--- src/rtl/cpu_test_sequencer_pkg.sv ---
// cpu_test_sequencer_pkg
//   Shared definitions for the CPU run-control harness: default PC width,
//   FSM state encoding, verdict codes and a small elaboration-time helper.
package cpu_test_sequencer_pkg;

    localparam int PC_WIDTH = 32;

    typedef enum logic [2:0] {
        ST_IDLE = 3'd0,
        ST_PRE  = 3'd1,
        ST_RST  = 3'd2,
        ST_RUN  = 3'd3,
        ST_DONE = 3'd4
    } state_t;

    typedef enum logic [1:0] {
        RES_PASS    = 2'b00,
        RES_FAIL    = 2'b01,
        RES_HANG    = 2'b10,
        RES_TIMEOUT = 2'b11
    } result_t;

    function automatic int max_int(input int a, input int b);
        return (a > b) ? a : b;
    endfunction

endpackage

--- src/rtl/pc_stall_detector.sv ---
// pc_stall_detector
//   Tracks the previous PC and a saturating count of consecutive cycles with
//   an unchanged PC. The first enabled cycle after a clear always counts as a
//   change, whatever value pc_q was cleared to.
// Ports:
//   clk      in   1          rising-edge clock
//   rst      in   1          synchronous active-high reset
//   clr      in   1          synchronous clear of pc_q and the stall count
//   en       in   1          update pc_q / stall count this cycle
//   pc       in   PC_WIDTH   observed PC
//   pc_q     out  PC_WIDTH   PC registered on the previous enabled cycle
//   stalled  out  1          stall count has saturated at STALL_CYCLES
module pc_stall_detector #(
    parameter int PC_WIDTH     = 32,
    parameter int STALL_CYCLES = 16
) (
    input  logic                clk,
    input  logic                rst,
    input  logic                clr,
    input  logic                en,
    input  logic [PC_WIDTH-1:0] pc,
    output logic [PC_WIDTH-1:0] pc_q,
    output logic                stalled
);

    localparam int SC_W = $clog2(STALL_CYCLES + 1);

    logic [SC_W-1:0] stall_cnt;
    logic            seen;

    always_ff @(posedge clk) begin
        if (rst || clr) begin
            pc_q      <= '0;
            stall_cnt <= '0;
            seen      <= 1'b0;
        end else if (en) begin
            pc_q <= pc;
            seen <= 1'b1;
            if (!seen || (pc != pc_q)) begin
                stall_cnt <= SC_W'(1);
            end else if (stall_cnt != SC_W'(STALL_CYCLES)) begin
                stall_cnt <= stall_cnt + SC_W'(1);
            end
        end
    end

    assign stalled = (stall_cnt == SC_W'(STALL_CYCLES));

endmodule

--- src/rtl/cpu_test_sequencer.sv ---
// cpu_test_sequencer
//   Run-control harness for cpu_top: sequences the CPU reset (high, low,
//   release), counts run cycles, watches ext_pc and freezes a verdict of
//   pass, fail, hang or timeout.
// Ports:
//   clk         in   1          rising-edge clock
//   rst         in   1          synchronous active-high reset
//   start       in   1          one-cycle pulse; starts a run from IDLE or DONE
//   ext_pc      in   PC_WIDTH   PC observed from cpu_top
//   cpu_rst_n   out  1          active-low reset to cpu_top
//   busy        out  1          high in PRE, RST and RUN
//   done        out  1          high in DONE; verdict valid
//   result      out  2          00 pass, 01 fail_pc, 10 hang, 11 timeout
//   run_cycles  out  CNT_WIDTH  cycles spent in RUN; frozen in DONE
module cpu_test_sequencer #(
    parameter int                PC_WIDTH       = 32,
    parameter int                PRE_CYCLES     = 10,
    parameter int                RST_CYCLES     = 40,
    parameter int                TIMEOUT_CYCLES = 10000,
    parameter int                STALL_CYCLES   = 16,
    parameter logic [PC_WIDTH-1:0] PASS_PC      = 'h40,
    parameter logic [PC_WIDTH-1:0] FAIL_PC      = 'h44,
    parameter int                CNT_WIDTH      = 32
) (
    input  logic                 clk,
    input  logic                 rst,
    input  logic                 start,
    input  logic [PC_WIDTH-1:0]  ext_pc,
    output logic                 cpu_rst_n,
    output logic                 busy,
    output logic                 done,
    output logic [1:0]           result,
    output logic [CNT_WIDTH-1:0] run_cycles
);

    import cpu_test_sequencer_pkg::*;

    localparam int PH_MAX = max_int(PRE_CYCLES, RST_CYCLES);
    localparam int PH_W   = (PH_MAX > 1) ? $clog2(PH_MAX) : 1;

    state_t              state;
    state_t              state_next;
    logic [PH_W-1:0]     phase_cnt;
    logic                phase_last;
    logic [PC_WIDTH-1:0] pc_q;
    logic                stalled;
    logic                term;
    result_t             term_res;

    pc_stall_detector #(
        .PC_WIDTH     (PC_WIDTH),
        .STALL_CYCLES (STALL_CYCLES)
    ) u_stall (
        .clk     (clk),
        .rst     (rst),
        .clr     (state != ST_RUN),
        .en      (state == ST_RUN),
        .pc      (ext_pc),
        .pc_q    (pc_q),
        .stalled (stalled)
    );

    // Phase counter is shared by PRE and RST; it is always zero on entry.
    always_comb begin
        phase_last = 1'b0;
        case (state)
            ST_PRE:  phase_last = (phase_cnt == PH_W'(PRE_CYCLES - 1));
            ST_RST:  phase_last = (phase_cnt == PH_W'(RST_CYCLES - 1));
            default: phase_last = 1'b0;
        endcase
    end

    // Terminating conditions in priority order; first match wins.
    always_comb begin
        term     = 1'b0;
        term_res = RES_PASS;
        if (state == ST_RUN) begin
            if (ext_pc == FAIL_PC) begin
                term     = 1'b1;
                term_res = RES_FAIL;
            end else if (stalled && (pc_q == PASS_PC)) begin
                term     = 1'b1;
                term_res = RES_PASS;
            end else if (stalled) begin
                term     = 1'b1;
                term_res = RES_HANG;
            end else if (run_cycles == CNT_WIDTH'(TIMEOUT_CYCLES)) begin
                term     = 1'b1;
                term_res = RES_TIMEOUT;
            end
        end
    end

    always_comb begin
        state_next = state;
        unique case (state)
            ST_IDLE: if (start)      state_next = ST_PRE;
            ST_PRE:  if (phase_last) state_next = ST_RST;
            ST_RST:  if (phase_last) state_next = ST_RUN;
            ST_RUN:  if (term)       state_next = ST_DONE;
            ST_DONE: if (start)      state_next = ST_PRE;
            default:                 state_next = ST_IDLE;
        endcase
    end

    always_ff @(posedge clk) begin
        if (rst) begin
            state <= ST_IDLE;
        end else begin
            state <= state_next;
        end
    end

    // Status outputs are registered decodes of the next state, so they line
    // up exactly with the state register without any input-to-output path.
    always_ff @(posedge clk) begin
        if (rst) begin
            cpu_rst_n <= 1'b0;
            busy      <= 1'b0;
            done      <= 1'b0;
        end else begin
            cpu_rst_n <= (state_next == ST_PRE) || (state_next == ST_RUN);
            busy      <= (state_next == ST_PRE) || (state_next == ST_RST) ||
                         (state_next == ST_RUN);
            done      <= (state_next == ST_DONE);
        end
    end

    always_ff @(posedge clk) begin
        if (rst) begin
            phase_cnt  <= '0;
            run_cycles <= '0;
            result     <= RES_PASS;
        end else begin
            if (phase_last || !((state == ST_PRE) || (state == ST_RST))) begin
                phase_cnt <= '0;
            end else begin
                phase_cnt <= phase_cnt + PH_W'(1);
            end

            case (state)
                ST_RST: begin
                    if (phase_last) run_cycles <= CNT_WIDTH'(1);
                end
                ST_RUN: begin
                    if (term) begin
                        result <= term_res;
                    end else begin
                        run_cycles <= run_cycles + CNT_WIDTH'(1);
                    end
                end
                ST_IDLE, ST_DONE: begin
                    if (start) begin
                        run_cycles <= '0;
                        result     <= RES_PASS;
                    end
                end
                default: ;
            endcase
        end
    end

endmodule
--- config.mk ---
export PLATFORM = ihp-sg13g2
export DESIGN_NAME = cpu_test_sequencer
export DESIGN_NICKNAME = d
export VERILOG_FILES = /design/src/rtl/cpu_test_sequencer_pkg.sv /design/src/rtl/pc_stall_detector.sv /design/src/rtl/cpu_test_sequencer.sv
export SDC_FILE = /design/constraint.sdc
export NUM_CORES = 1
export LEC_CHECK = 0
export ABC_AREA = 0
export BUFFER_PORTS_ARGS = -buffer_cell sg13g2_buf_2
export CORE_MARGIN = 17
export CORE_UTILIZATION = 30
export DETAILED_ROUTE_END_ITERATION = 8
export GPL_TIMING_DRIVEN = 0
export PLACE_DENSITY = 0.57
export SYNTH_ARGS = -nofsm -noshare
export SYNTH_HDL_FRONTEND = slang
export SYNTH_SLANG_ARGS = --single-unit
--- constraint.sdc ---
create_clock -name clk -period 1.3 [get_ports clk]
set_input_delay 0 -clock clk [delete_from_list [all_inputs] [get_ports clk]]
set_output_delay 0 -clock clk [all_outputs]
set_load 0.05 [all_outputs]
## Word-level counts from Yosys, hierarchy flattened

Cells that the tools add are included.

| operators by class | value |
|---|---|
| reduce and logical (&&, ||, !) cells | 19 |
| equality and inequality tests | 21 |
| multiplexer cells | 24 |
| add/sub/neg operators | 3 |

Operators with widths:

| kind | count |
|---|---|
| $mux W32 | 3 |
| $pmux W32 S3 | 1 |
| $eq A32 B7 Y1 const B | 2 |
| $add A32 B1 Y32 const B | 1 |
| $eq A32 B14 Y1 const B | 1 |
| $ne A32 B32 Y1 | 1 |
| $eq A3 B2 Y1 const B | 4 |
| $mux W2 | 6 |
| $mux W3 | 4 |
| $pmux W3 S4 | 1 |
| $mux W5 | 2 |
| $logic_or A1 B1 Y1 | 7 |
| $add A6 B1 Y6 const B | 1 |
| $eq A3 B1 Y1 const B | 2 |
| $eq A3 B3 Y1 const B | 2 |
| $eq A6 B4 Y1 const B | 1 |
| $eq A6 B6 Y1 const B | 1 |
| $ne A2 B2 Y1 const B | 3 |
| $add A5 B1 Y5 const B | 1 |
| $eq A5 B5 Y1 const B | 1 |
| $mux W1 | 5 |
| $ne A5 B5 Y1 const B | 1 |
| $pmux W2 S2 | 1 |
| $reduce_and A4 Y1 | 1 |
| other kinds (11) | 14 |

| storage, ports and cells | value |
|---|---|
| bits of input ports | 35 |
| flip-flop bits (word level) | 84 |
| output and inout bits | 37 |

## Depth between registers and ports, before layout

Gate-level depths: netlist of the first run.

| logic depth | value |
|---|---|
| word-level depth | 11 |
| depth in mapped cells | 11 |

## Modules after synthesis

A second synthesis of the first run with hierarchy kept.

| unflattened totals | value |
|---|---|
| cells, all modules | 543 |
| area total of the unflattened synthesis | 8603.8 um^2 |

By module, submodules not included:

| module | instances | area an instance (um^2) | cells each |
|---|---|---|---|
| cpu_test_sequencer | 1 | 4956.9 | 315 |
| pc_stall_detector | 1 | 3646.9 | 228 |

## Worst setup path after synthesis of the first run

OpenSTA, ideal clock, no wires.

| timing path | value |
|---|---|
| kind | reg-to-reg |
| start | reg run_cycles[0] |
| end | reg run_cycles[23] |
| buffers on the path | 2 |
| required time | 1177 ps |
| stages on the path, launching flop included | 9 |
| clock period less this slack | 1548 ps |
| data arrival time | 1425 ps |
| slack | -248 ps |
| path through | dfrbpq_1 > buf_8 > nand4_1 > nor4_2 > and2_1 > buf_8 > nand4_1 > or3_1 > a21oi_1 |

| on the way | value |
|---|---|
| word-level cells in the longest chain between the ends | 8 |
| elaborated cells on any way between the ends | 11 |
| classes of those cells | add/sub: 1; eq/ne: 2; mux: 7; reduce/logical: 1 |

RTL lines:

| element | RTL line | text |
|---|---|---|
| start, declared | cpu_test_sequencer.sv:33 | `output logic [CNT_WIDTH-1:0] run_cycles` |
| start signal, assigned | cpu_test_sequencer.sv:149 | `run_cycles <= run_cycles + CNT_WIDTH'(1);` |
| $eq A32 B14 Y1 | cpu_test_sequencer.sv:87 | `end else if (run_cycles == CNT_WIDTH'(TIMEOUT_CYCLES)) begin` |
| $mux W1 | cpu_test_sequencer.sv:87 |  |
| $mux W1 | cpu_test_sequencer.sv:84 | `end else if (stalled) begin` |
| $mux W1 | cpu_test_sequencer.sv:81 | `end else if (stalled && (pc_q == PASS_PC)) begin` |
| $mux W1 | cpu_test_sequencer.sv:78 | `if (ext_pc == FAIL_PC) begin` |
| $mux W1 | cpu_test_sequencer.sv:77 | `if (state == ST_RUN) begin` |
| $ne A2 B2 Y1 (no source line) | - |  |
| $reduce_and A4 Y1 (no source line) | - |  |

Several ways; a longest one is shown, not always the timed one. The select of a mux whose other input is x is not followed.
A chain may end at the register's enable or synchronous reset.

## Final worst setup path of the first run

| timing path | value |
|---|---|
| start | reg run_cycles[3] |
| end | reg run_cycles[26] |

Same word-level chain as after synthesis.

==> results of run 1 <==
[registers in the layout, indices dropped and copies added, names as in the netlist]
register	count
u_stall.pc_q	32
u_stall.seen	1
u_stall.stall_cnt	5
phase_cnt	6
result	2
state	3
run_cycles	32
busy	1
[power breakdown]
part           total [mW]  switching (mW)  internal [mW]
clock network        2.76           0.880           1.88
registers            3.43         0.00253           3.43
logic               0.380           0.180          0.200
total                6.57            1.06           5.51
[layer usage]
layer / GRT usage / vias to the layer above / routed length, um
Metal3: 0.111 / 165 / 9250
Metal1: - / 2392 / -
Metal5: 0 / - / 4
Metal2: 0.179 / 2064 / 11100
Metal4: 0.00419 / 2 / 1090
[final cells by class]
cell class / count / area share
Multi-Input combinational cell: 375 / 0.325
Sequential cell: 82 / 0.323
Inverter: 23 / 0.0105
Buffer: 27 / 0.0385
Timing Repair Buffer: 193 / 0.190
Clock buffer: 18 / 0.0599
Tie cell: 82 / 0.0471
Clock inverter: 14 / 0.00604
[worst max-delay path: stages (launching register included)]
cell and delay, ps:
dfrbpq_2 200, buf_1 90, buf_8 80, nand4_1 130, nor4_2 210, and2_1 150
buf_8 80, buf_8 80, nand4_1 150, or4_1 190, o21ai_1 40
[through the flow]
stage               setup WS (ps)  hold slack [ps]
floorplan                    -119             86.5
global route                 -321             68.0
finish                       -223             54.2
detailed placement           -813              171
CTS                          -143             45.8
global placement             -273              168
[cell usage after synthesis (4+ instances only)]
library cell / instances / area share
a21oi_1: 16 / 0.017
a22oi_1: 8 / 0.010
and2_1: 49 / 0.053
and3_1: 8 / 0.012
and4_1: 4 / 0.0069
buf_1: 13 / 0.011
buf_2: 9 / 0.0097
buf_4: 9 / 0.016
dfrbpq_1: 82 / 0.48
inv_1: 23 / 0.015
mux2_1: 8 / 0.017
nand2_1: 32 / 0.028
nand2b_1: 5 / 0.0054
nand3_1: 23 / 0.025
nand4_1: 33 / 0.043
nor2_1: 38 / 0.033
nor2b_1: 10 / 0.011
nor3_1: 12 / 0.013
nor4_1: 34 / 0.044
o21ai_1: 23 / 0.025
or3_1: 10 / 0.015
or4_1: 13 / 0.022
xnor2_1: 9 / 0.016
xor2_1: 28 / 0.048
[kinds of logic (layout without fill, tap and decap cells)]
kind of cell           after synthesis  after routing
AO/OA/AOI/OAI                       50             50
buffers and inverters               57            275
flip-flops                          82             82
AND/OR/NAND/NOR                    280            280
other                                1             82
XOR/XNOR                            37             37
multiplexers                         8              8
[path summary, 6_finish.rpt]
| check | from | end | slack [ps] |
|---|---|---|---|
| hold / removal | ext_pc[20] | u_stall.stall_cnt[0]$_SDFFE_PP0P_ | 50 |
| hold reg to reg | state[2]$_SDFF_PP0_ | state[1]$_SDFF_PP0_ | 320 |
| setup reg to reg | run_cycles[3]$_SDFFE_PP0P_ | run_cycles[26]$_SDFFE_PP0P_ | -220 |
| setup / recovery | run_cycles[3]$_SDFFE_PP0P_ | run_cycles[26]$_SDFFE_PP0P_ | -220 |
[repair_timing]
item                       CTS  global route
setup endpoints to repair   75            72
hold endpoints to repair    34             0
pin swaps                   51            30
setup buffers               60             9
hold buffers                34             0
resized for setup          100            32
==> results.cfg, run 1 <==
[run]
cap_violations = 0

[floorplanning]
die_area_um2 = 40600
fp.dieH_um = 202
ios = 72
start_util = 0.310
row_count = 43
chipWidth_um = 202
coreArea_um2 = 27200
taps = 0

[cts]
clkLatencyLatePin_ps = 300
htree_levels = 4
clock-sinks = 82
cts_tree = built
cts_buffer_depth = 2
clkTransAtPathRegs_ps = 30
cts_root_buf = buf_8
numCtsBuffers = 17

[synth]
synth_cell_types = 34
dominantRegCellSynth = dfrbpq_1
synth.area.mux_share = 0.0172
synth_compound_area_frac = 0.0575
seq_area_frac_synth = 0.477
yosys.area_share.simple = 0.324
synthXorXnorAreaFrac = 0.0638
synthCells = 515
synth_comb_area_leader = simple AND/OR/NAND/NOR gates
avgSynthCellArea_um2 = 16.4
synth_seq_cells = 82
synth_area_um2 = 8420
yosys_warnings = 1

[setup_path]
endpoint_kind = flop
cp_max_fo = 8
cp-start-kind = flop
required_ps = 1470
path_class = flop to flop
arrival_ps = 1700
rr_worst_depth = 10

[sta]
worst_clock_skew_ps = 6.04
min_period_over_period = 1.17
fmax_mhz = 657
slew_violations = 0
drv_fanout = 1
rsz0062_at_grt = yes
relSlewSlack = 0.883
finalSetupViolCount = 37
layout_min_cycle_time_ps = 1520
tightestPinTransition_ps = 294
finalHoldViolCount = 0
fin_ws_ps = -223
tns_ps = -6860

[power]
power_mw = 6.57
cellPowerDensity_nw_per_um2 = 521
ir_worst_vdd_uv = 15900
p_leak_nw = 1000

[route]
drt_iter0_markers = 299
wl_per_cell_um = 26.3
drtAntennaViolNets = 0
via_per_inst = 5.68
vias = 4623
wl_um = 21400
drc_errors = 0
drtPass1Iterations = 4

[cells_and_area]
multi_input_area_um2 = 4110
drive_above_1_share = 0.286
layout_commonest_cell = buf_2
final_cells = 814
utilization = 0.465
area_delta_synth_final_pct = 49.9
regArea_um2 = 4070
antenna_cells = 0
post-route-cell-area_um2 = 12600
final_cell_mix = buf_2 (98), tiehi (82), dfrbpq_1 (52)
final_nets = 836
fillCellCount = 1616

[grt]
antenna_found_initial = 0
grt_pass1_wl_um = 32500
grt_overflow_total = 0
track_usage = 0.0718
grt_max_degree = 17
grt_pass1_vias = 4739

[status]
status = finished with violations
violations = max-fanout violations, negative setup slack

[placement]
dp_cells = 687
io_buffers = 71
place.gp.congestion = 0.529
post_dp_cell_area_um2 = 9940
dp_hpwl_um = 15100

[hold_path]
hold_class = input port to flop
min_path_cells = 5
Power figures use the tool's default switching activity.
==> run 2, diff against run 1 <==
--- a/config.mk
+++ b/config.mk
@@ -10,7 +10,6 @@
 export CORE_MARGIN = 17
 export CORE_UTILIZATION = 30
 export DETAILED_ROUTE_END_ITERATION = 8
-export GPL_TIMING_DRIVEN = 0
 export PLACE_DENSITY = 0.57
 export SYNTH_ARGS = -nofsm -noshare
 export SYNTH_HDL_FRONTEND = slang
==> run 2 against run 1 <==
The flow still finishes with violations (max-fanout violations, negative setup slack); combinational power down 7.4%; sequential power is essentially flat; largest power group unchanged; critical path type unchanged; highest routed layer unchanged; register-to-register slack better by 130 ps; die area unchanged; count of clock-buffer cells in the layout unchanged.
==> results.cfg, run 2 (synthesis gave the netlist of run 1 again) <==
[cells_and_area]
layout_commonest_cell = buf_1
final_nets = 891
reg_top3 = run_cycles (32), u_stall.pc_q (32), phase_cnt (6)
final_cell_mix = buf_1 (126), buf_2 (91), tiehi (82)
fillCellCount = 1664
drive_above_1_share = 0.216
antenna_cells = 0
post-route-cell-area_um2 = 12500
area_delta_synth_final_pct = 49.0

[setup_path]
crit_end = run_cycles[26]$_SDFFE_PP0P_
endpoint_kind = flop
cp_max_fo = 5
arrival_ps = 1540
required_ps = 1460
reg2reg_slack_ps = -90
critPathLaunch = run_cycles[21]$_SDFFE_PP0P_
rr_worst_depth = 8
r2r-start = run_cycles[21]$_SDFFE_PP0P_
r2r-end = run_cycles[26]$_SDFFE_PP0P_
cp-start-kind = flop
path_class = flop to flop

[status]
status = finished with violations
violations = max-fanout violations, negative setup slack

[cts]
numCtsBuffers = 17
cts_buffer_depth = 2
htree_levels = 4
clkLatencyLatePin_ps = 300
clock-sinks = 82
clkTransAtPathRegs_ps = 30
cts_tree = built
cts_root_buf = buf_8

[floorplanning]
row_count = 43
die_area_um2 = 40600
coreArea_um2 = 27200
ios = 72
chipWidth_um = 202
fp.dieH_um = 202
taps = 0
start_util = 0.310

[sta]
fmax_mhz = 720
finalSetupViolCount = 29
worst_clock_skew_ps = 2.83
layout_min_cycle_time_ps = 1390
tns_ps = -942
relSlewSlack = 0.874
drv_fanout = 1
min_period_over_period = 1.07
fin_ws_ps = -89.2
tightestPinTransition_ps = 317
rsz0062_at_grt = yes
finalHoldViolCount = 0
slew_violations = 0

[route]
wl_um = 20500
wl_per_cell_um = 23.6
drtPass1Iterations = 4
vias = 4654
drt_iter0_markers = 258
via_per_inst = 5.36
drtAntennaViolNets = 0
drc_errors = 0

[grt]
antenna_found_initial = 0
grt_max_degree = 17
track_usage = 0.0696
grt_pass1_wl_um = 31800
grt_pass1_vias = 4847
grt_overflow_total = 0

[power]
cellPowerDensity_nw_per_um2 = 520
ir_worst_vdd_uv = 14400
p_leak_nw = 988

[placement]
pre_cts_ws_ps = -108
place.gp.congestion = 0.523
dp_hpwl_um = 15700
post_dp_cell_area_um2 = 10700
io_buffers = 71

[run]
cap_violations = 0

[hold_path]
min_path_cells = 6
hold_class = input port to flop
## run 2: where the power goes
part / switching, mW / internal (mW)
Combinational: 0.171 / 0.181
Clock: 0.860 / 1.88
Sequential: 0.00229 / 3.43
Total: 1.03 / 5.49
## run 2: worst min path at each step
| stage | from | to | slack, ps |
|---|---|---|---|
| 3_3_place_gp | ext_pc[16] | u_stall.pc_q[16]$_SDFFE_PP0P_ | 170 |
| 6_report | ext_pc[21] | u_stall.stall_cnt[2]$_SDFFE_PP0P_ | 80 |
| 2_1_floorplan | ext_pc[0] | u_stall.pc_q[0]$_SDFFE_PP0P_ | 90 |
| 3_5_place_dp | ext_pc[2] | u_stall.pc_q[2]$_SDFFE_PP0P_ | 170 |
| 4_1_cts | ext_pc[21] | u_stall.stall_cnt[2]$_SDFFE_PP0P_ | 90 |
| 5_1_grt | ext_pc[21] | u_stall.stall_cnt[2]$_SDFFE_PP0P_ | 100 |
## run 2: critical path, cell delays in order, from the launching register on
cell and delay [ps]:
dfrbpq_1 180, nor4_1 190, nand2_1 130, or4_1 260, nand3_1 120, buf_8 120
buf_2 90, nor2_1 40, o21ai_1 110
## run 2: cell type report
| type | instances | area, um^2 | area share |
|---|---|---|---|
| tie cells | 82 | 595 | 0.0474 |
| multi-input cells | 375 | 4030 | 0.321 |
| clock buffers | 18 | 757 | 0.0603 |
| clock inverters | 14 | 76.2 | 0.00607 |
| flip-flops and latches | 82 | 4060 | 0.324 |
| inverters | 23 | 129 | 0.0103 |
| repair buffers | 275 | 2890 | 0.231 |
## run 2: stage by stage
stage / hold WS (ps) / total power [mW] / util / cells
finish: 77.0 / 6.52 / 0.462 / 869
floorplan: 86.5 / 3.60 / - / 596
CTS: 85.4 / 6.58 / 0.454 / 857
global placement: 171 / 3.73 / 0.394 / 776
global route: 95.1 / 6.73 / 0.462 / 869
detailed placement: 173 / 3.73 / 0.394 / 776
## run 2: routing by layer
layer   global-route usage  routed length [um]
Metal5                   0                  53
Metal4             0.00165                 774
Metal3               0.105                8420
Metal2               0.180               11300
## run 2: what timing repair did
item | 4_1_cts | 5_1_grt
hold endpoints to repair | 35 | 0
hold buffers | 34 | 0
setup buffers | 16 | 13
pin swaps | 27 | 15
setup endpoints to repair | 34 | 61
resized for setup | 21 | 18
